**src/rtl/ks_ctrl_pkg.sv**
```systemverilog
// Shared types and constants for the nibble-serial Kogge-Stone add/subtract controller.
package ks_ctrl_pkg;

  localparam int NIB = 4;

  typedef enum logic [1:0] {
    IDLE,
    RUN,
    DONE
  } state_e;

  // Slice index needs at least one bit even when there is only a single slice.
  function automatic int idx_width(input int nslice);
    return (nslice <= 1) ? 1 : $clog2(nslice);
  endfunction

endpackage

```
**src/rtl/ks_adder4_cin.sv**
```systemverilog
// Purely combinational 4-bit Kogge-Stone adder with carry-in.
module ks_adder4_cin
  import ks_ctrl_pkg::*;
(
  input  logic [NIB-1:0] a,
  input  logic [NIB-1:0] b,
  input  logic           cin,
  output logic [NIB-1:0] sum,
  output logic           cout
);

  logic [3:0] p;
  logic [3:0] g;
  logic [3:0] g1;
  logic [3:2] p1;
  logic [3:0] g2;

  // Carry-in folds into bit 0's generate so the prefix tree yields carries directly.
  always_comb begin
    p     = a ^ b;
    g     = a & b;
    g[0]  = g[0] | (p[0] & cin);

    g1[0] = g[0];
    g1[1] = g[1] | (p[1] & g[0]);
    g1[2] = g[2] | (p[2] & g[1]);
    g1[3] = g[3] | (p[3] & g[2]);
    p1[2] = p[2] & p[1];
    p1[3] = p[3] & p[2];

    g2[0] = g1[0];
    g2[1] = g1[1];
    g2[2] = g1[2] | (p1[2] & g1[0]);
    g2[3] = g1[3] | (p1[3] & g1[1]);

    sum   = p ^ {g2[2:0], cin};
    cout  = g2[3];
  end

endmodule

```
**src/rtl/ks_serial_add_arbiter.sv**
```systemverilog
// Round-robin arbiter that shares one 4-bit Kogge-Stone slice between two requesters,
// running WIDTH-bit add/subtract one nibble per cycle with a registered carry.
module ks_serial_add_arbiter
  import ks_ctrl_pkg::*;
#(
  parameter int WIDTH = 16
) (
  input  logic               clk,
  input  logic               rst,
  input  logic [1:0]         req_valid,
  output logic [1:0]         req_ready,
  input  logic [2*WIDTH-1:0] req_a,
  input  logic [2*WIDTH-1:0] req_b,
  input  logic [1:0]         req_sub,
  output logic               res_valid,
  input  logic               res_ready,
  output logic [WIDTH-1:0]   res_sum,
  output logic               res_cout,
  output logic               res_id,
  output logic               busy
);

  localparam int NSLICE = WIDTH / NIB;
  localparam int IDXW   = idx_width(NSLICE);

  state_e            state_q;
  logic [WIDTH-1:0]  a_q;
  logic [WIDTH-1:0]  b_q;
  logic [WIDTH-1:0]  sum_q;
  logic [WIDTH-1:0]  sum_d;
  logic [IDXW-1:0]   idx_q;
  logic              carry_q;
  logic              cout_q;
  logic              id_q;
  logic              last_grant_q;
  logic              valid_q;
  logic              busy_q;

  logic              grant;
  logic              grant_vld;
  logic [WIDTH-1:0]  op_a;
  logic [WIDTH-1:0]  op_b;
  logic              op_sub;
  logic [WIDTH-1:0]  b_d;
  logic [31:0]       shamt;
  logic [NIB-1:0]    a_nib;
  logic [NIB-1:0]    b_nib;
  logic [NIB-1:0]    slice_sum;
  logic              slice_cout;
  logic              last_slice;

  // Contested cycles go to whoever was not served last; otherwise the lone requester wins.
  always_comb begin
    grant_vld = |req_valid;
    grant     = (req_valid == 2'b11) ? ~last_grant_q : req_valid[1];
    op_a      = grant ? req_a[2*WIDTH-1:WIDTH] : req_a[WIDTH-1:0];
    op_b      = grant ? req_b[2*WIDTH-1:WIDTH] : req_b[WIDTH-1:0];
    op_sub    = grant ? req_sub[1] : req_sub[0];
    b_d       = op_sub ? ~op_b : op_b;
  end

  assign req_ready = (!rst && state_q == IDLE && grant_vld) ? (2'b01 << grant) : 2'b00;

  assign shamt      = 32'(idx_q) * 32'(NIB);
  assign a_nib      = NIB'(a_q >> shamt);
  assign b_nib      = NIB'(b_q >> shamt);
  assign last_slice = (idx_q == IDXW'(NSLICE - 1));
  assign sum_d      = (sum_q & ~(WIDTH'(4'hF) << shamt)) | (WIDTH'(slice_sum) << shamt);

  ks_adder4_cin u_slice (
    .a    (a_nib),
    .b    (b_nib),
    .cin  (carry_q),
    .sum  (slice_sum),
    .cout (slice_cout)
  );

  // Subtraction is A + ~B + 1: the inverted B is captured and the carry seeded with 1.
  always_ff @(posedge clk) begin
    if (rst) begin
      state_q      <= IDLE;
      a_q          <= '0;
      b_q          <= '0;
      sum_q        <= '0;
      idx_q        <= '0;
      carry_q      <= 1'b0;
      cout_q       <= 1'b0;
      id_q         <= 1'b0;
      last_grant_q <= 1'b1;
      valid_q      <= 1'b0;
      busy_q       <= 1'b0;
    end else begin
      case (state_q)
        IDLE: begin
          if (grant_vld) begin
            a_q     <= op_a;
            b_q     <= b_d;
            carry_q <= op_sub;
            idx_q   <= '0;
            id_q    <= grant;
            busy_q  <= 1'b1;
            state_q <= RUN;
          end
        end
        RUN: begin
          sum_q   <= sum_d;
          carry_q <= slice_cout;
          idx_q   <= idx_q + IDXW'(1);
          if (last_slice) begin
            cout_q  <= slice_cout;
            valid_q <= 1'b1;
            state_q <= DONE;
          end
        end
        DONE: begin
          if (res_ready) begin
            valid_q      <= 1'b0;
            busy_q       <= 1'b0;
            last_grant_q <= id_q;
            state_q      <= IDLE;
          end
        end
        default: state_q <= IDLE;
      endcase
    end
  end

  assign res_valid = valid_q;
  assign res_sum   = sum_q;
  assign res_cout  = cout_q;
  assign res_id    = id_q;
  assign busy      = busy_q;

endmodule

```
**config.mk**
```make
export PLATFORM = ihp-sg13g2
export DESIGN_NAME = ks_serial_add_arbiter
export DESIGN_NICKNAME = d
export VERILOG_FILES = /design/src/rtl/ks_ctrl_pkg.sv /design/src/rtl/ks_adder4_cin.sv /design/src/rtl/ks_serial_add_arbiter.sv
export SDC_FILE = /design/constraint.sdc
export NUM_CORES = 1
export LEC_CHECK = 0
export ABC_AREA = 1
export BUFFER_PORTS_ARGS = -buffer_cell sg13g2_buf_4
export CAP_MARGIN = 10
export CORE_MARGIN = 20
export CORE_UTILIZATION = 53
export CTS_CLUSTER_DIAMETER = 150
export DETAILED_ROUTE_END_ITERATION = 10
export PLACE_DENSITY = 0.8
export SLEW_MARGIN = 20
export SYNTH_ARGS = -nofsm -noshare
export SYNTH_HDL_FRONTEND = slang
export SYNTH_SLANG_ARGS = --single-unit
```
**constraint.sdc**
```tcl
create_clock -name clk -period 1.45 [get_ports clk]
set_input_delay 0 -clock clk [delete_from_list [all_inputs] [get_ports clk]]
set_output_delay 0 -clock clk [all_outputs]
set_load 0.005 [all_outputs]
```
* After elaboration in Yosys (flattened, before gate mapping)
Cells that the tools add are included.
W data, S select, Z words.
** Cells by class
- $add $sub $neg :: 1
- Equal/unequal tests :: 7
- Shift-type cells :: 5
- Mux-type cells :: 19
- Bitwise gates (word level) :: 22
- Reduce and logical (&&, ||, !) cells :: 15
** Operators by type and width (number)
- $mux W16 :: 3
- $not A16 Y16 :: 2
- $shr A16 B4 Y4 :: 2
- $and A16 B16 Y16 :: 1
- $or A16 B16 Y16 :: 1
- $shl A4 B4 Y16 :: 1
- $shl A4 B4 Y16 const A :: 1
- $mux W2 :: 5
- $reduce_and A3 Y1 :: 3
- $and A1 B1 Y1 :: 8
- $reduce_and A2 Y1 :: 4
- $xor A4 B4 Y4 :: 2
- $eq A2 B2 Y1 const B :: 3
- $mux W1 :: 6
- $ne A2 B2 Y1 const B :: 3
- $or A1 B1 Y1 :: 6
- $pmux W1 S2 :: 3
- $pmux W2 S3 :: 1
- $reduce_bool A2 Y1 :: 3
- $and A4 B4 Y4 :: 1
- $pmux W2 S2 :: 1
- $add A2 B1 Y2 const B :: 1
- $eq A2 B1 Y1 const B :: 1
- $logic_and A1 B1 Y1 :: 2
- other kinds (5) :: 5
** Word-level totals
- Bits in registers :: 58
- Input port bits :: 71
- Output and inout port bits :: 22
- Logic and storage cells :: 80

* Logic depth before layout (Yosys ltp)
Gate-level depths: netlist (run 1).
- Depth after elaboration :: 9
- Mapped depth :: 15
- Mapped depth without buffers :: 15

* By module
A second synthesis (run 1) with hierarchy kept.
** Unflattened totals
- Cell total of the unflattened synthesis :: 477
- Area, all modules :: 6329.8 um^2
** By module, submodules not included
- ks_serial_add_arbiter :: instances 1, cells each 453, area each 6090.3 um^2, seq. area each 2841.4 um^2
- ks_adder4_cin :: instances 1, cells each 24, area each 239.5 um^2, seq. area each 0.0 um^2

* Worst setup path after synthesis (run 1)
Ideal clock, no wire load.
- Path type :: register to register
- Start point :: reg idx_q[0]
- End point :: reg sum_q[3], in the netlist res_sum[3]
- Setup time :: 131 ps
- Arrival time :: 1142 ps
- Required time :: 1319 ps
- Setup slack :: 177 ps
- Stages on the path, launching flop included :: 13
- Path buffers :: 1
- Period minus slack after synthesis :: 1273 ps
- Cells stage by stage :: dfrbpq_1 buf_16 nor2_2 nand2_2 o21ai_1 nor2_1 nand2_2 nand2_2 o21ai_1 nand2_1 nand2_2 xnor2_1 a21oi_1
** On the way
- Cells in the longest elaborated chain, start to end :: 9
- Elaborated cells between the ends (all ways) :: 17
- Those cells by class :: shift: 4; bitwise: 13
** Ends and longest elaborated chain
- start: declaration :: line ks_serial_add_arbiter.sv:31 : logic [IDXW-1:0] idx_q;
- start signal: assignment :: line ks_serial_add_arbiter.sv:108 : idx_q <= idx_q + IDXW'(1);
- $shr A16 B4 Y4, on equally long branches :: line ks_serial_add_arbiter.sv:65, ks_serial_add_arbiter.sv:66
- $xor A4 B4 Y4 :: line ks_adder4_cin.sv:20 : p = a ^ b;
- $and A1 B1 Y1 :: line ks_adder4_cin.sv:22 : g[0] = g[0] | (p[0] & cin);
- $or A1 B1 Y1 :: line ks_adder4_cin.sv:22
- $and A1 B1 Y1 :: line ks_adder4_cin.sv:33 : g2[2] = g1[2] | (p1[2] & g1[0]);
- $or A1 B1 Y1 :: line ks_adder4_cin.sv:33
- $xor A4 B4 Y4 :: line ks_adder4_cin.sv:36 : sum = p ^ {g2[2:0], cin};
- $shl A4 B4 Y16 :: line ks_serial_add_arbiter.sv:68 : assign sum_d = (sum_q & ~(WIDTH'(4'hF) << shamt)) | (WIDTH'(slice_sum) << shamt);
- $or A16 B16 Y16 * :: line ks_serial_add_arbiter.sv:68
- end signal: assignment :: line ks_serial_add_arbiter.sv:106 : sum_q <= sum_d;
- end: declaration :: line ks_serial_add_arbiter.sv:29 : logic [WIDTH-1:0] sum_q;
Mark *: on every way between the ends. The rest lies on a longest branch, timed or not.
A chain may end at the register's enable or synchronous reset.

* Worst setup path after layout (run 1)
- Start point :: reg idx_q[1]
- End point :: reg sum_q[15], in the netlist res_sum[15]
Same word-level chain as after synthesis.

==> results_dict.tcl, run 1 <==
set metrics [dict create \
    dp_hpwl_um 10100 \
    fin_nets 676 \
    numCtsBuffers 17 \
    totalWireLength_um 14400 \
    initial_core_util 0.556 \
    final_area_um2 8720 \
    synth_cell_type_count 27 \
    firstDrtPassIters 6 \
    synth_warnings 1 \
    clk_latency_ns 0.33 \
    cp-end-kind "flip-flop" \
    setup_slack_ns 0.0847 \
    dieArea_um2 20400 \
    ant_nets 0 \
    hold_start "req_b[10]" \
    leakagePower_nw 171 \
    cpMostUsedCell "nand2_2" \
    drt_iter0_markers 230 \
    grt-ovfl-total 0 \
    netlist_instances 367 \
    worst-setup-path-type "flip-flop to flip-flop" \
    wire_per_inst_um 23.7 \
    violations "fanout limit" \
    antenna_found_initial 0 \
    rrSetupSlack_ns 0.08 \
    drv_cap 0 \
    num_vias 3266 \
    place_congestion 0.582 \
    rsz0062_at_grt "true" \
    status "complete, but fails checks" \
    ctsLongestPathBuffers 2 \
    numPortBuffers 92 \
    remaining_drc_errors 0 \
    whs_ns 0.0155 \
    die_x_um 143 \
    path_cells "nor2_2 > nand2_2 > nand2_1 > nor2_1 > nand2_2 > a21oi_2 > o21ai_1 > nand2_1 > nand2_2 > xnor2_1 > a21oi_1" \
    finalCritPeriodShare 0.942 \
    synth_seq_cells 58 \
    grt_usage 0.0986 \
    place_inst 531 \
    clk_pin_slew_ns 0.03 \
    seq_area_um2 2840 \
    die_y_um 143 \
    syn_avg_cell_area_um2 15.3 \
    crit_fanout 8 \
    timing.rr.start "idx_q[1]" \
    root_buffer "buf_4" \
    fin_cells 609 \
    grt_pass1_wl_um 22000 \
    worst-path-buf-inv 0 \
    nFillCells 338 \
    worstPathRequired_ns 1.65 \
    ys_seq_area_frac 0.507 \
    grt_max_degree 17 \
    final_layout_size_suffix_gt1_frac 0.223 \
    min_path_type "input port to flip-flop" \
    cts.sinks 58 \
    rows 26 \
    htree_levels 4 \
    cts_tree "done" \
    grt_pass1_vias 3283 \
    clock_skew_ns 0.00429 \
    synthToLayoutAreaGrowth_pct 55.5 \
    crit_family "simple AND/OR/NAND/NOR gates" \
    slowest_delay_ns 0.22 \
    taps 0 \
    p_per_area_nw_per_um2 496 \
    antenna_cells 0 \
    place_area_um2 7420 \
    netlist_area_um2 5610 \
    drv_fanout 1 \
    start_kind "flip-flop" \
    via_per_inst 5.36 \
    fin_tns_setup_ns 0 \
    finalHoldViolCount 0 \
    worst_path_max_delay_cell "dfrbpq_2" \
    worstSetupStartpoint "idx_q[1]" \
    multi_input_area_um2 2390 \
    setup-violations-final 0 \
    peakVddDrop_mv 8.19 \
    fmax_mhz 732 \
    slew_violations 0 \
    io_pins 93 \
    post-place-ws_ns -0.0156 \
    coreArea_um2 10100 \
    fin_crit_ns 1.37 \
    slew_headroom 0.869 \
    tightest_slew_ns 0.328 \
    postLayoutCoreUtil 0.864 \
    power.total_mw 4.32 \
    crit_arrival_ns 1.56 \
]
==> cell type report <==
class	count	share of cell area
clock buffer	17	0.0449
tie	58	0.0483
inverter	39	0.0252
timing repair buffer	179	0.278
sequential	58	0.326
multi-input combinational	252	0.274
clock inverter	6	0.00374
==> state kept, by name, summed over array words and instances (netlist names) <==
name,flops
a_q,16
b_q,16
res_sum,16
idx_q,2
state_q,2
busy,1
carry_q,1
last_grant_q,1
res_cout,1
res_id,1
res_valid,1
==> tightest hold or removal path: stages <==
cell	delay [ns]
buf_4	0.06
nand2b_1	0.07
o21ai_1	0.05
xnor2_1	0.07
o21ai_1	0.05
==> cells by family after synthesis <==
kind of cell,synth area share
AO/OA/AOI/OAI,0.218
AND/OR/NAND/NOR,0.154
buffers and inverters,0.0708
XOR/XNOR,0.0492
other,0.00129
flip-flops,0.507
==> cells in the mapped netlist (all sizes together) <==
| library cell | count | area share |
|---|---|---|
| nor2 | 20 | 0.028 |
| nand3 | 11 | 0.018 |
| inv | 39 | 0.039 |
| nor4 | 1 | 0.0019 |
| a221oi | 2 | 0.0052 |
| xor2 | 3 | 0.0078 |
| and2 | 1 | 0.0016 |
| a22oi | 21 | 0.041 |
| nand3b | 1 | 0.0023 |
| xnor2 | 16 | 0.041 |
| nor2b | 2 | 0.0032 |
| nand2 | 49 | 0.067 |
| buf | 17 | 0.032 |
| a21o | 2 | 0.0045 |
| dfrbpq | 58 | 0.51 |
| o21ai | 76 | 0.12 |
| tiehi | 1 | 0.0013 |
| a21oi | 27 | 0.045 |
| nand2b | 18 | 0.029 |
| or2 | 2 | 0.0032 |
==> cell usage in the layout, fill, tap and decap left out, drive strengths merged, types with 2 or more instances in the layout <==
master and instances:
buf 147, o21ai 76, tiehi 58, dfrbpq 58
dlygate4sd3 49, nand2 49, inv 45, a21oi 27
a22oi 21, nor2 20, nand2b 18, xnor2 16
nand3 11, xor2 3, or2 2, a221oi 2
nor2b 2, a21o 2
==> report_power, final <==
| group | switching, mW | internal [mW] | total, mW |
|---|---|---|---|
| logic | 0.305 | 0.327 | 0.632 |
| registers | 0.0573 | 2.32 | 2.38 |
| clock network | 0.470 | 0.841 | 1.31 |
==> final timing paths <==
check,to,cells after the start
worst max-delay path,res_sum[15],11
worst min-delay path,b_q[10],5
worst min register to register,b_q[12],2
worst max register to register,res_sum[15],11
==> per-layer routing <==
| metal | global-route usage | routed length, µm | vias up |
|---|---|---|---|
| Metal5 | 0 | 21 | - |
| Metal4 | 0.00232 | 645 | 2 |
| Metal3 | 0.139 | 5790 | 110 |
| Metal2 | 0.269 | 7950 | 1452 |
| Metal1 | - | - | 1702 |
==> timing repair <==
item	4_1_cts	5_1_grt
setup buffers	0	6
hold buffers	48	1
endpoints found under the setup margin	4	13
pin swaps	0	12
endpoints found under the hold margin	36	1
resized for setup	1	8
Power figures use the tool's default switching activity.
==> inputs of run 2 (changes only) <==
Settings changed: PLACE_DENSITY 0.8 to 0.78.
Clock period 1.45 ns to 1.5 ns, I/O delays scaled along.
==> results_dict.tcl, run 2 (synthesis results as in run 1) <==
set metrics [dict create \
    cts_tree "done" \
    ctsLongestPathBuffers 2 \
    nFillCells 338 \
    antenna_found_initial 0 \
    violations "fanout limit" \
    num_vias 3499 \
    switching_share 0.201 \
    power_frac_clock 0.305 \
    die_y_um 143 \
    grt-ovfl-total 0 \
    coreArea_um2 10100 \
    power.total_mw 4.23 \
    rows 26 \
    setup-violations-final 0 \
    fin_nets 678 \
    reg2reg_depth 8 \
    multi_input_area_um2 2390 \
    ant_nets 0 \
    holdPathEnd "b_q[15]" \
    crit_arrival_ns 1.64 \
    mostFrequentLayoutCells "95 x buf_4, 76 x o21ai_1, 58 x tiehi" \
    dp_hpwl_um 10400 \
    firstDrtPassIters 4 \
    power_frac_seq 0.545 \
    io_pins 93 \
    hold_start "req_b[31]" \
    finalCritPeriodShare 0.951 \
    synthToLayoutAreaGrowth_pct 56.2 \
    antenna_cells 0 \
    p_per_area_nw_per_um2 482 \
    place_congestion 0.576 \
    slew_violations 0 \
    cts.sinks 58 \
    status "complete, but fails checks" \
    setup_slack_ns 0.0735 \
    slew_headroom 0.868 \
    rrSetupSlack_ns 0.07 \
    pwr-share-comb 0.151 \
    cp-end-kind "flip-flop" \
    dieArea_um2 20400 \
    taps 0 \
    start_kind "flip-flop" \
    grt_usage 0.109 \
    clock_skew_ns 0.00453 \
    postLayoutCoreUtil 0.868 \
    timing.rr.end "a_q[10]" \
    finalHoldViolCount 0 \
    worst-setup-path-type "flip-flop to flip-flop" \
    die_x_um 143 \
    drt_iter0_markers 301 \
    min_path_type "input port to flip-flop" \
    drv_fanout 1 \
    remaining_drc_errors 0 \
    tightest_slew_ns 0.331 \
    via_per_inst 5.73 \
    grt_max_degree 17 \
    seq_area_um2 2850 \
    root_buffer "buf_4" \
    post-place-ws_ns -0.0160 \
    fin_crit_ns 1.43 \
    initial_core_util 0.556 \
    timing.rr.start "state_q[1]" \
    final_layout_size_suffix_gt1_frac 0.229 \
    numCtsBuffers 17 \
    grt_pass1_vias 3460 \
    clk_pin_slew_ns 0.03 \
    final_common_cell "buf_4" \
    totalWireLength_um 16400 \
    cellInternalPower_mw 3.38 \
    leakagePower_nw 172 \
    numPortBuffers 92 \
    wire_per_inst_um 26.8 \
    switching_power_uw 848 \
    hold_depth 5 \
    crit_fanout 6 \
    clk_latency_ns 0.33 \
    drv_cap 0 \
    htree_levels 4 \
    worstPathRequired_ns 1.72 \
    peakVddDrop_mv 11.5 \
    fmax_mhz 701 \
    grt_pass1_wl_um 23900 \
]
-- run 2: area by class of cell --
| class | count | area share |
|---|---|---|
| Clock buffer | 17 | 0.0447 |
| Tie cell | 58 | 0.0480 |
| Clock inverter | 6 | 0.00373 |
| Inverter | 39 | 0.0257 |
| Sequential cell | 58 | 0.325 |
| Multi-Input combinational cell | 252 | 0.273 |
| Timing Repair Buffer | 181 | 0.280 |
-- run 2: how the worst max path moves through the flow --
stage / from / to / slack [ns]
5_1_grt: idx_q[1] / res_sum[7] / -0.02
3_5_place_dp: idx_q[0] / res_sum[7] / -0.02
3_3_place_gp: idx_q[1] / res_sum[11] / 0.12
2_1_floorplan: idx_q[0] / res_sum[3] / 0.23
6_report: state_q[1] / a_q[10] / 0.07
4_1_cts: idx_q[1] / res_sum[7] / 0.0006
-- run 2: layer usage --
layer,vias to the layer above,global-route usage,wire (µm)
Metal4,3,0.00533,1110
Metal2,1616,0.296,8790
Metal1,1710,-,-
Metal3,170,0.152,6460
Metal5,-,0,22
-- run 2: timing repair --
item,CTS,global route
pin swaps,0,7
setup buffers,0,6
setup endpoints to repair,6,28
hold endpoints to repair,37,1
cloned,0,0
resized for setup,2,16
hold buffers,49,1
-- run 2: stage by stage --
step / std cells / hold slack [ns] / cell area, µm² / TNS (ns)
5_1_grt: 611 / 0.0278 / 8760 / -0.0359
3_3_place_gp: 532 / 0.163 / 7420 / 0
2_1_floorplan: 424 / 0.0527 / 6020 / 0
4_1_cts: 604 / 0.00406 / 8650 / 0
3_5_place_dp: 532 / 0.167 / 7420 / -0.0373
6_report: 611 / 0.0119 / 8760 / 0
-- run 2: worst max-delay path, cell delays in order, from the launching register on --
cell,delay (ns)
dfrbpq_2,0.21
nor2_1,0.09
o21ai_1,0.13
nor2_2,0.12
inv_2,0.08
nor2_2,0.12
a22oi_1,0.10
o21ai_1,0.07
dlygate4sd3_1,0.39
-- run 2: power groups by stage --
stage	combinational (mW)	clock [mW]	sequential, mW
finish	0.638	1.29	2.30
global route	0.689	1.36	2.31
CTS	0.586	1.27	2.30
detailed placement	0.501	0	2.32
global placement	0.488	0	2.31
floorplan	0.292	0	2.29
==> inputs of run 3 (changes only) <==
Settings changed: CORE_UTILIZATION 53 to 48, PLACE_DENSITY 0.78 to 0.75.
Clock period 1.5 ns to 1.28 ns, I/O delays scaled along.
==> results_dict.tcl, run 3 (synthesis results as in run 1) <==
set metrics [dict create \
    status "complete, but fails checks" \
    violations "fanout limit, setup timing" \
    via_per_inst 5.15 \
    setup_slack_ns -0.0408 \
    remaining_drc_errors 0 \
    timing.rr.start "idx_q[0]" \
    final_common_cell "buf_4" \
    htree_levels 4 \
    initial_core_util 0.511 \
    ctsLongestPathBuffers 2 \
    setup-violations-final 6 \
    min_path_type "input port to flip-flop" \
    rsz0062_at_grt "true" \
    ant_nets 0 \
    final_area_um2 8960 \
    fin_nets 699 \
    place_inst 558 \
    finalHoldViolCount 0 \
    place_area_um2 7670 \
    wire_per_inst_um 22.1 \
    totalWireLength_um 13900 \
    grt_pass1_wl_um 21800 \
    crit_arrival_ns 1.52 \
    tightest_slew_ns 0.313 \
    synthToLayoutAreaGrowth_pct 59.8 \
    numCtsBuffers 17 \
    die_y_um 148 \
    firstDrtPassIters 4 \
    wl_metal3_um 5580 \
    dieArea_um2 21900 \
    root_buffer "buf_4" \
    rrSetupSlack_ns -0.04 \
    drt_iter0_markers 185 \
    reg2reg_depth 9 \
    io_pins 93 \
    final_layout_size_suffix_gt1_frac 0.237 \
    peakVddDrop_mv 4.88 \
    cts_tree "done" \
    num_vias 3255 \
    multi_input_area_um2 2400 \
    cp-end-kind "flip-flop" \
    worstPathRequired_ns 1.48 \
    fin_cells 632 \
    cts.sinks 58 \
    wl_metal2_um 7950 \
    coreArea_um2 11000 \
    dp_hpwl_um 10200 \
    slew_headroom 0.875 \
    crit_fanout 5 \
    taps 0 \
    p_per_area_nw_per_um2 549 \
    postLayoutCoreUtil 0.817 \
    antenna_found_initial 0 \
    antenna_cells 0 \
    fin_crit_ns 1.32 \
    numPortBuffers 92 \
    slew_violations 0 \
    grt_usage 0.0896 \
    grt-ovfl-total 0 \
    drv_cap 0 \
    worstSetupStartpoint "idx_q[0]" \
    start_kind "flip-flop" \
    mostFrequentLayoutCells "97 x buf_4, 76 x o21ai_1, 58 x tiehi" \
    rows 27 \
    finalCritPeriodShare 1.03 \
    grt_pass1_vias 3316 \
    fmax_mhz 757 \
    wl_metal4_um 402 \
    seq_area_um2 2840 \
    die_x_um 148 \
    drv_fanout 1 \
    place_congestion 0.559 \
    cp-endpoint "res_sum[11]" \
    clk_latency_ns 0.33 \
    clock_skew_ns 0.00638 \
    grt_max_degree 17 \
    leakagePower_nw 211 \
    nFillCells 429 \
    worst-setup-path-type "flip-flop to flip-flop" \
    timing.rr.end "res_sum[11]" \
    clk_pin_slew_ns 0.03 \
]
[run 3: worst max-delay path, cell delays in order (launching register included)]
cell	delay, ns
dfrbpq_2	0.21
inv_2	0.06
nor2_2	0.04
buf_2	0.10
a22oi_1	0.09
inv_1	0.05
a221oi_1	0.14
xor2_1	0.22
xnor2_1	0.20
a21oi_1	0.10
[run 3: worst min path at each step]
stage                         start         end  depth (start not counted)  slack [ns]
after floorplan                 rst     carry_q                          1        0.05
after detailed placement        rst  state_q[1]                          2        0.17
after global routing      req_b[14]     b_q[14]                          5        0.02
after CTS                 req_b[12]     b_q[12]                          5       0.006
after global placement          rst   res_valid                          2        0.16
final                     req_b[12]     b_q[12]                          5        0.02
[run 3: layout make-up]
type                       instances  area share
inverter                          39      0.0249
multi-input combinational        252       0.267
clock buffer                      17      0.0437
tie                               58      0.0470
sequential                        58       0.317
clock inverter                     6     0.00364
timing repair buffer             202       0.296
[run 3: through the flow]
stage | worst slack [ns] | setup TNS (ns) | hold WS (ns) | power (mW)
floorplan | 0.00686 | 0 | 0.0527 | 3.03
global placement | -0.0366 | -0.191 | 0.160 | 3.33
detailed placement | -0.0913 | -0.682 | 0.168 | 3.34
CTS | -0.0248 | -0.0794 | 0.00577 | 4.92
global route | -0.143 | -1.11 | 0.0209 | 5.10
finish | -0.0408 | -0.157 | 0.0181 | 4.92
[run 3: power by group]
part	switching (mW)	internal [mW]
registers	0.0629	2.63
logic	0.348	0.414
clock network	0.513	0.953
total	0.924	4.00
[run 3: repair_timing]
| item | CTS | global route |
|---|---|---|
| pin swaps | 3 | 4 |
| setup endpoints to repair | 10 | 32 |
| endpoints found under the hold margin | 37 | 0 |
| setup buffers | 1 | 1 |
| gates resized for setup | 7 | 11 |
| hold buffers | 49 | 0 |
[run 3: metal layers]
metal,share of wire,GRT usage,up-vias
Metal3,0.40,0.128,73
Metal4,0.029,0.00128,3
Metal5,0.00057,0,-
Metal2,0.57,0.244,1430
Metal1,-,-,1749
